==> config.mk <==
export PLATFORM = ihp-sg13g2
export DESIGN_NAME = bridge_arbiter
export DESIGN_NICKNAME = d
export VERILOG_FILES = /design/src/rtl/bridge_arbiter.sv
export SDC_FILE = /design/constraint.sdc
export NUM_CORES = 1
export LEC_CHECK = 0
export BUFFER_PORTS_ARGS = -buffer_cell sg13g2_buf_2
export CORE_ASPECT_RATIO = 1.5
export CORE_MARGIN = 24
export CORE_UTILIZATION = 50
export DETAILED_ROUTE_END_ITERATION = 8
export PLACE_DENSITY = 0.81
export SYNTH_ARGS = -nofsm -noshare
export SYNTH_HDL_FRONTEND = slang
export SYNTH_SLANG_ARGS = --single-unit
export TNS_END_PERCENT = 100
==> constraint.sdc <==
create_clock -name clk_clk -period 1.4 [get_ports clk_clk]
set_input_delay 0.14 -clock clk_clk [delete_from_list [all_inputs] [get_ports clk_clk]]
set_output_delay 0.14 -clock clk_clk [all_outputs]
set_load 0.005 [all_outputs]
==> src/rtl/bridge_arbiter.sv <==
// -----------------------------------------------------------------------------
// bridge_arbiter
//
// Shares the SoC's external Avalon bridge port between two requesters:
//   m0 - display frame reader
//   m1 - game draw engine
// One bus transaction at a time, round-robin on contention. Each requester gets
// its own one-cycle acknowledge and a read-data register that holds until that
// port's next acknowledge. A watchdog forces completion if the bridge never
// acknowledges; the sticky timeout_flag records that it happened.
//
// Ports:
//   clk_clk, reset_reset           clock, synchronous active-high reset
//   mN_address/byte_enable/read/write/write_data   requester N request
//   mN_acknowledge, mN_read_data   requester N completion pulse and data
//   bridge_memory_*                bus-side request/response
//   grant                          one-hot owner of current transaction
//   timeout_flag                   sticky: some transaction timed out
// -----------------------------------------------------------------------------
module bridge_arbiter #(
    parameter int ADDR_W         = 27,
    parameter int DATA_W         = 16,
    parameter int TIMEOUT_CYCLES = 1024
) (
    input  logic                  clk_clk,
    input  logic                  reset_reset,

    input  logic [ADDR_W-1:0]     m0_address,
    input  logic [DATA_W/8-1:0]   m0_byte_enable,
    input  logic                  m0_read,
    input  logic                  m0_write,
    input  logic [DATA_W-1:0]     m0_write_data,
    output logic                  m0_acknowledge,
    output logic [DATA_W-1:0]     m0_read_data,

    input  logic [ADDR_W-1:0]     m1_address,
    input  logic [DATA_W/8-1:0]   m1_byte_enable,
    input  logic                  m1_read,
    input  logic                  m1_write,
    input  logic [DATA_W-1:0]     m1_write_data,
    output logic                  m1_acknowledge,
    output logic [DATA_W-1:0]     m1_read_data,

    output logic [ADDR_W-1:0]     bridge_memory_address,
    output logic [DATA_W/8-1:0]   bridge_memory_byte_enable,
    output logic                  bridge_memory_read,
    output logic                  bridge_memory_write,
    output logic [DATA_W-1:0]     bridge_memory_write_data,
    input  logic                  bridge_memory_acknowledge,
    input  logic [DATA_W-1:0]     bridge_memory_read_data,

    output logic [1:0]            grant,
    output logic                  timeout_flag
);

    localparam int BE_W  = DATA_W / 8;
    localparam int CNT_W = $clog2(TIMEOUT_CYCLES + 1);
    localparam logic [CNT_W-1:0] CNT_LIMIT = CNT_W'(TIMEOUT_CYCLES);

    typedef enum logic [1:0] {
        ST_IDLE = 2'd0,
        ST_BUS  = 2'd1,
        ST_RESP = 2'd2
    } state_t;

    state_t              state_reg;
    logic [ADDR_W-1:0]   addr_reg;
    logic [BE_W-1:0]     be_reg;
    logic [DATA_W-1:0]   wdata_reg;
    logic                bus_read_reg;
    logic                bus_write_reg;
    logic [1:0]          grant_reg;
    logic                last_grant_reg;   // index of the most recently granted port
    logic [CNT_W-1:0]    cnt_reg;
    logic [1:0]          ack_reg;
    logic [DATA_W-1:0]   rdata_reg [2];
    logic                timeout_reg;

    // Requester views as per-port arrays so the winner can be selected by index.
    logic [ADDR_W-1:0]   req_addr  [2];
    logic [BE_W-1:0]     req_be    [2];
    logic [DATA_W-1:0]   req_wdata [2];
    logic [1:0]          req_read;
    logic [1:0]          req_write;
    logic [1:0]          pending;
    logic                winner;

    assign req_addr[0]  = m0_address;
    assign req_addr[1]  = m1_address;
    assign req_be[0]    = m0_byte_enable;
    assign req_be[1]    = m1_byte_enable;
    assign req_wdata[0] = m0_write_data;
    assign req_wdata[1] = m1_write_data;
    assign req_read     = {m1_read, m0_read};
    assign req_write    = {m1_write, m0_write};
    assign pending      = req_read | req_write;

    // On a tie the port that was not served last wins; otherwise the lone requester.
    assign winner = (pending == 2'b11) ? ~last_grant_reg : pending[1];

    always_ff @(posedge clk_clk) begin
        if (reset_reset) begin
            state_reg      <= ST_IDLE;
            addr_reg       <= '0;
            be_reg         <= '0;
            wdata_reg      <= '0;
            bus_read_reg   <= 1'b0;
            bus_write_reg  <= 1'b0;
            grant_reg      <= 2'b00;
            last_grant_reg <= 1'b1;
            cnt_reg        <= '0;
            ack_reg        <= 2'b00;
            rdata_reg[0]   <= '0;
            rdata_reg[1]   <= '0;
            timeout_reg    <= 1'b0;
        end else begin
            unique case (state_reg)
                ST_IDLE: begin
                    if (pending != 2'b00) begin
                        addr_reg       <= req_addr[winner];
                        be_reg         <= req_be[winner];
                        wdata_reg      <= req_wdata[winner];
                        // Read wins when a requester raises both strobes.
                        bus_read_reg   <= req_read[winner];
                        bus_write_reg  <= ~req_read[winner] & req_write[winner];
                        grant_reg      <= winner ? 2'b10 : 2'b01;
                        last_grant_reg <= winner;
                        cnt_reg        <= CNT_W'(1);
                        state_reg      <= ST_BUS;
                    end
                end
                ST_BUS: begin
                    // last_grant_reg names the current owner throughout BUS/RESP.
                    if (bridge_memory_acknowledge) begin
                        bus_read_reg              <= 1'b0;
                        bus_write_reg             <= 1'b0;
                        ack_reg[last_grant_reg]   <= 1'b1;
                        rdata_reg[last_grant_reg] <= bus_read_reg ? bridge_memory_read_data : '0;
                        state_reg                 <= ST_RESP;
                    end else if (cnt_reg == CNT_LIMIT) begin
                        bus_read_reg              <= 1'b0;
                        bus_write_reg             <= 1'b0;
                        ack_reg[last_grant_reg]   <= 1'b1;
                        rdata_reg[last_grant_reg] <= '0;
                        timeout_reg               <= 1'b1;
                        state_reg                 <= ST_RESP;
                    end else begin
                        cnt_reg <= cnt_reg + CNT_W'(1);
                    end
                end
                ST_RESP: begin
                    ack_reg   <= 2'b00;
                    grant_reg <= 2'b00;
                    state_reg <= ST_IDLE;
                end
                default: begin
                    state_reg <= ST_IDLE;
                end
            endcase
        end
    end

    assign bridge_memory_address     = addr_reg;
    assign bridge_memory_byte_enable = be_reg;
    assign bridge_memory_read        = bus_read_reg;
    assign bridge_memory_write       = bus_write_reg;
    assign bridge_memory_write_data  = wdata_reg;
    assign m0_acknowledge            = ack_reg[0];
    assign m1_acknowledge            = ack_reg[1];
    assign m0_read_data              = rdata_reg[0];
    assign m1_read_data              = rdata_reg[1];
    assign grant                     = grant_reg;
    assign timeout_flag              = timeout_reg;

endmodule
==> run metrics, run 1 <==
status complete, but fails checks; failing checks fanout limit; FMAX 767.3 MHz; VDD IR-drop max 6.763 mV; clock transition at the registers of the reported paths 0.03 ns; Die Y 209.6 um; count of cell types in the netlist 35; Max-slew headroom 86.91%; diode count 0; Max Root-Sink Buffers 2; ratio of cells with drive above 1 in the final layout 27.47%; vias 4,530; compound-gate portion of the synthesized area 19.32%; post-DP HPWL 18,580 um; I/O pins 197; Fill cells 791; Root Driver buf_8; Syn Inst Count 504; max-fanout violation count 1; Vias/cell 5.386; dpl cell area 11,200 um^2; Largest register FFs 32; Synth area leader dfrbpq_1; starting DRC count in detailed routing 424; DRT Wirelength 22,440 um; Routability Congestion 0.5945; largest net degree at the start of global routing 17; Syn. warnings 1; syn avg cell area 17.28 um^2; PD cells 619.8 nW/um^2; share of the synthesized area in the top cell type 55.15%; Clock H-tree levels 4; CORE AREA 17,070 um^2; die area 32,650 um^2; top cells by area, synth dfrbpq_1 55%, o21ai_1 6.4%, a22oi_1 5.7%; antenna violations before repair 0; Worst Path Arrival 1.48 ns; Pre-antenna DRT Iters 5; Data required, critical path 1.57 ns; Max Fanout on Critical Path 8; global-route wire length before repair 33,570 um; Min Hold Slack 0.04553 ns; Startpoint Class flip-flop; hold_buf cts 0; final cycle utilization of the critical path 93.10%; CP Class flip-flop to flip-flop; commonest cells in the netlist 98 x dfrbpq_1, 61 x o21ai_1, 57 x inv_1, 49 x nor2b_1, 46 x a22oi_1; fin area 12,050 um^2; Main synth FF type dfrbpq_1; Simple-Gate Fraction of Synth Area 15.86%; Yosys reg bits 98; Lkg Pwr 399.5 nW; # port buffers 196; count leader, synth dfrbpq_1; worst slew pin tran 0.3281 ns; antenna viol nets, final 0; Residual DRC 0; post-layout min period 1.303 ns; Die W 155.8 um; final hold violation count 0; Slew Limit Fails 0; Final Power 7.471 mW; Std-Cell Rows 42; initial core utilization 51.01%; number of setup violations in the final report 0; CTS tree done; post-synthesis sequential area ratio 55.15%; all-layer global routing usage 9.348%; Layout Nets 942; TritonCTS Buffers 17; Syn Std Cell Area 8707 um^2; total gr overflow 0; DR WL/cell 26.68 um; min-delay worst type input port to flip-flop; CTS Sinks 98; area delta synth->final 38.43%; vias in the first global route 4,554; MaxCap Viol Count 0; Setup TNS 0 ns; xor/xnor share of the synthesized area 0.1667%; Post-Route Skew 0.01312 ns; main combinational cell family by area after synthesis compound AO/OA/AOI/OAI gates; post-synthesis mux area share 0.8337%; Critical Path Sink Type flip-flop; latest clock arrival within the worst-skew pair 0.30 ns; tap cell count 0
-- critical path, cell delays in order, from the launching register on --
cell and delay, ns:
dfrbpq_1 0.24, nor2_2 0.16, and4_2 0.31, buf_8 0.12, buf_1 0.17, a22oi_1 0.13
o21ai_1 0.05
-- cell families after synthesis --
| group | count (synthesis) |
|---|---|
| AOI/OAI and AO/OA | 159 |
| and+or+nand+nor | 144 |
| DFF | 98 |
| buffers and inverters | 97 |
| muxes | 4 |
| xor gates and xnor gates | 1 |
| other | 1 |
-- worst paths after layout --
kind	from	to	slack (ns)	cells after the start
hold / removal	m1_write_data[2]	bridge_memory_write_data[2]	0.05	3
setup reg to reg	state_reg[1]	bridge_memory_address[22]	0.1	6
hold reg to reg	timeout_flag	timeout_flag	0.30	2
setup / recovery	state_reg[1]	bridge_memory_address[22]	0.1	6
-- per-stage QoR --
stage | utilization (%) | std cells | setup WS [ns]
6_report | 70.61 | 841 | 0.09666
3_5_place_dp | 65.63 | 807 | 0.02536
3_3_place_gp | 65.63 | 807 | 0.1104
4_1_cts | 70.46 | 838 | 0.02279
5_1_grt | 70.61 | 841 | -0.006120
2_1_floorplan | - | 601 | 0.2105
-- metal layers --
metal   wire length (um)  GRT usage, %  vias to the layer above  share of wire, %
Metal1                 -             -                     2364                 -
Metal2             12540         25.44                     2020                56
Metal3              8846         12.97                      141                39
Metal4               983        0.2734                        5               4.4
Metal5                73             0                        -              0.33
-- area by class of cell --
cell class	instances	area, um^2	share of cell area, %
repair buffers	249	2252	18.68
clock inverters	14	76.20	0.6322
flip-flops and latches	98	4801	39.83
inverters	57	310.3	2.574
multi-input cells	308	3153	26.16
clock buffers	17	749.3	6.217
tie cells	98	711.2	5.901
-- layout by cell type, fill, tap and decap left out, types with 11 or more instances in the layout --
cell / Yosys / final
a22oi_1: 46 / 46
inv_1: 57 / 71
buf_2: 22 / 201
tiehi: 1 / 98
nor2b_1: 49 / 49
and2_1: 39 / 39
buf_1: 13 / 42
dfrbpq_1: 98 / 98
o21ai_1: 61 / 61
a21o_1: 36 / 36
a21oi_1: 11 / 11
buf_16: 2 / 16
-- repair_timing --
item	CTS	global route
resized for setup	0	1
setup buffers	0	3
endpoints found under the setup margin	0	28
-- power breakdown --
part | switching (mW) | internal [mW]
Clock | 0.843 | 1.74
Combinational | 0.414 | 0.357
Sequential | 0.0754 | 4.04
Total | 1.33 | 6.14
No activity file was read; power rests on OpenSTA's default activity.
==> run 2, diff against run 1 <==
--- a/config.mk
+++ b/config.mk
@@ -9,6 +9,7 @@
 export CORE_ASPECT_RATIO = 1.5
 export CORE_MARGIN = 24
 export CORE_UTILIZATION = 50
+export CTS_BUF_LIST = sg13g2_buf_2 sg13g2_buf_4 sg13g2_buf_8
 export DETAILED_ROUTE_END_ITERATION = 8
 export PLACE_DENSITY = 0.81
 export SYNTH_ARGS = -nofsm -noshare
==> run metrics, run 2 (synthesis gave the netlist of run 1 again) <==
status complete, but fails checks; failing checks fanout limit; TritonCTS Buffers 17; Layout Nets 941; fin cells 840; DRT Wirelength 22,000 um; Min Hold Slack 0.1122 ns; VDD IR-drop max 6.734 mV; Metal4 routed WL 1003 um; clock transition at the registers of the reported paths 0.03 ns; hold_buf cts 0; multi-input logic area 3153 um^2; final hold violation count 0; WL Metal3 8906 um; Placed Instances 807; ratio of cells with drive above 1 in the final layout 27.62%; all-layer global routing usage 9.226%; Pre-antenna DRT Iters 5; worst slew pin tran 0.3272 ns; CORE AREA 17,070 um^2; largest net degree at the start of global routing 17; PD cells 555.0 nW/um^2; slowest cell on the critical path and4_2; area delta synth->final 34.36%; max incr delay on CP 0.31 ns; Fill cells 834; initial core utilization 51.01%; Final WS setup 0.1043 ns; MaxCap Viol Count 0; post-layout min period 1.296 ns; post-DP HPWL 18,580 um; Startpoint Class flip-flop; Worst Path Arrival 1.40 ns; Max Root-Sink Buffers 2; min-delay worst type input port to flip-flop; antenna viol nets, final 0; # port buffers 196; Die Y 209.6 um; Std-Cell Rows 42; DRT Metal2 WL 12,070 um; CP cell instances nor2_2 -> and4_2 -> buf_8 -> buf_1 -> a22oi_1 -> o21ai_1; latest clock arrival within the worst-skew pair 0.23 ns; Vias/cell 5.398; Max-slew headroom 86.95%; Slew Limit Fails 0; final cycle utilization of the critical path 92.55%; max-fanout violation count 1; Routability Congestion 0.5945; Die W 155.8 um; Post-Route Skew 0.005064 ns; Critical Path Sink Type flip-flop; tap cell count 0; R2R setup slack 0.10 ns; commonest non-fill, non-tap cells in the layout 202 x buf_2, 98 x dfrbpq_1, 98 x tiehi, 71 x inv_1, 61 x o21ai_1; Data required, critical path 1.50 ns; CTS tree done; global-route wire length before repair 33,080 um; Residual DRC 0; commonest non-fill, non-tap cell in the layout buf_2; CTS Sinks 98; starting DRC count in detailed routing 345; DR WL/cell 26.19 um; Lkg Pwr 407.0 nW; die area 32,650 um^2; Largest register FFs 32; vias 4,534; antenna violations before repair 0; diode count 0; CP Class flip-flop to flip-flop; Root Driver buf_8; total gr overflow 0; I/O pins 197; FMAX 771.8 MHz; Post-Place Setup Slack 0.02536 ns; Max Fanout on Critical Path 8; FF/Latch Area 4801 um^2; Clock H-tree levels 4; number of setup violations in the final report 0; vias in the first global route 4,512
-- run 2: worst paths after layout --
check	start	to	cells after the start
setup / recovery	state_reg[1]	bridge_memory_address[22]	6
hold reg to reg	timeout_flag	timeout_flag	2
hold / removal	m1_address[11]	bridge_memory_address[11]	3
setup reg to reg	state_reg[1]	bridge_memory_address[22]	6
-- run 2: repair_timing --
item                       in CTS  in global routing
setup endpoints to repair       0                 25
setup buffers                   0                  2
resized for setup               0                  1
-- run 2: power by group --
group | switching [mW] | internal (mW)
combinational | 0.407 | 0.356
sequential | 0.0750 | 4.04
clock | 0.700 | 0.915
total | 1.18 | 5.31
-- run 2: worst max-delay path, delay by kind of cell, from the launching register on --
kind	cells	cell delay, ns
and+or+nand+nor	2	0.47
DFF	1	0.23
buffers and inverters	2	0.29
AOI/OAI and AO/OA	2	0.18
-- run 2: cell type report --
type | instances | share of cell area [%]
clock inverters | 14 | 0.6514
flip-flops and latches | 98 | 41.04
tie cells | 98 | 6.079
multi-input cells | 308 | 26.95
inverters | 57 | 2.652
clock buffers | 17 | 3.427
repair buffers | 248 | 19.20
-- run 2: metrics by stage --
step	util [%]	cell area, um^2	setup TNS (ns)	power [mW]
2_1_floorplan	-	9411	0	4.524
3_3_place_gp	65.63	11200	0	4.879
3_5_place_dp	65.63	11200	0	4.909
4_1_cts	68.42	11680	0	6.517
5_1_grt	68.54	11700	-0.01080	6.734
6_report	68.54	11700	0	6.493
-- run 2: routing by layer --
metal / up-vias / track usage (%) / share of wire, %
Metal2: 2033 / 25.05 / 55
Metal1: 2359 / - / -
Metal5: - / 0 / 0.077
Metal4: 3 / 0.1504 / 4.6
Metal3: 139 / 12.95 / 40
==> run 3, diff against run 2 <==
--- a/config.mk
+++ b/config.mk
@@ -6,7 +6,7 @@
 export NUM_CORES = 1
 export LEC_CHECK = 0
 export BUFFER_PORTS_ARGS = -buffer_cell sg13g2_buf_2
-export CORE_ASPECT_RATIO = 1.5
+export CORE_ASPECT_RATIO = 1.25
 export CORE_MARGIN = 24
 export CORE_UTILIZATION = 50
 export CTS_BUF_LIST = sg13g2_buf_2 sg13g2_buf_4 sg13g2_buf_8
==> run metrics, run 3 (synthesis gave the netlist of run 1 again) <==
Buf/Inv on CP 2; Die Y 195.5 um; Startpoint Class flip-flop; FMAX 736.9 MHz; Reg-to-Reg Start cnt_reg[7]; Critical Path Sink Type flip-flop; CTS tree done; ratio of cells with drive above 1 in the final layout 27.11%; die area 32,470 um^2; CP cell instances or4_1 -> nor4_2 -> o21ai_1 -> buf_4 -> buf_1 -> a21o_1; Root Driver buf_8; VDD IR-drop max 8.790 mV; Crit. path cell count 6; DR WL/cell 26.37 um; Clock H-tree levels 4; worst setup path endpoint rdata_reg[1][2]; min-delay worst type input port to flip-flop; Critical Path Source cnt_reg[7]; status complete, but fails checks; antenna viol nets, final 0; final core utilization 69.17%; worst r2r path cells 6; Reg2Reg Capture Point rdata_reg[1][2]; Routability Congestion 0.5975; cell family with most CP delay simple AND/OR/NAND/NOR gates; DRT Wirelength 22,180 um; clock transition at the registers of the reported paths 0.03 ns; area delta synth->final 34.19%; I/O pins 197; max incr delay on CP 0.27 ns; Vias/cell 5.260; MaxCap Viol Count 0; Max-slew headroom 87.11%; Largest register FFs 32; TritonCTS Buffers 17; Std-Cell Rows 38; CTS Sinks 98; failing checks fanout limit; R2R setup slack 0.04 ns; hold_buf cts 0; post-DP HPWL 18,680 um; RSZ-0062 raised after global routing no; # port buffers 196; CP Class flip-flop to flip-flop; diode count 0; global-route wire length before repair 32,860 um; slowest cell on the critical path nor4_2; Layout Nets 942; final cycle utilization of the critical path 96.93%; largest net degree at the start of global routing 17; Post-Route Skew 0.005119 ns; PD cells 554.6 nW/um^2; commonest non-fill, non-tap cell in the layout buf_2; final hold violation count 0; Data required, critical path 1.51 ns; initial core utilization 51.55%; Worst Path Arrival 1.46 ns; vias 4,424; Slew Limit Fails 0; antenna violations before repair 0; CORE AREA 16,890 um^2; max-fanout violation count 1; Final Power 6.481 mW; vias in the first global route 4,489; Lkg Pwr 389.6 nW; Pre-antenna DRT Iters 4; latest clock arrival within the worst-skew pair 0.23 ns; tap cell count 0; all-layer global routing usage 9.093%; post_cts resized 0; total gr overflow 0; fin cells 841; starting DRC count in detailed routing 298; commonest non-fill, non-tap cells in the layout 200 x buf_2, 98 x dfrbpq_1, 98 x tiehi, 71 x inv_1, 61 x o21ai_1; Max Root-Sink Buffers 2; number of setup violations in the final report 0; Residual DRC 0; post-layout min period 1.357 ns; Setup TNS 0 ns; Placed Instances 809; worst slew pin tran 0.3232 ns; Max Fanout on Critical Path 6; Die W 166.0 um
## run 3: cell type report
cell class              instances  area [um^2]
clock inverters                14        76.20
flip-flops and latches         98         4801
fillers                       858         5207
inverters                      57        310.3
repair buffers                249         2234
multi-input cells             308         3152
clock buffers                  17        401.0
tie cells                      98        711.2
## run 3: what timing repair did
action,in CTS,in global routing
setup buffers,0,1
hold endpoints to repair,0,0
endpoints found under the setup margin,0,13
## run 3: layer usage
metal	wire length, um	global-route usage, %
Metal2	12730	25.20
Metal3	8568	12.54
Metal4	878	0.09516
Metal5	0	0
## run 3: per-stage QoR
step | hold WS [ns] | area [um^2] | setup WS (ns)
3_3_place_gp | 0.2883 | 11190 | 0.1276
4_1_cts | 0.06596 | 11670 | 0.02091
2_1_floorplan | 0.2693 | 9411 | 0.2105
5_1_grt | 0.07385 | 11680 | 0.006981
6_report | 0.07093 | 11680 | 0.04302
3_5_place_dp | 0.2901 | 11190 | 0.04408
## run 3: worst min path at each step
stage                                      startpoint                          end  slack, ns  depth (start not counted)
final                                     reset_reset                 state_reg[1]       0.07                          2
after global routing                      reset_reset                 state_reg[1]       0.07                          2
after CTS                                 reset_reset                 state_reg[1]       0.07                          2
after detailed placement  bridge_memory_write_data[8]  bridge_memory_write_data[8]       0.29                          2
after global placement      bridge_memory_address[12]    bridge_memory_address[12]       0.29                          2
after floorplan                          timeout_flag                 timeout_flag       0.27                          2
## run 3: worst reg2reg max path, stage delays in order, from the launching register on
cell and delay, ns:
dfrbpq_1 0.21, or4_1 0.23, nor4_2 0.27, o21ai_1 0.13, buf_4 0.11, buf_1 0.12
a21o_1 0.16
## run 3: where the power goes
part           total (mW)  switching [mW]  internal, mW
registers            4.11          0.0713          4.04
logic               0.758           0.407         0.351
clock network        1.61           0.697         0.915
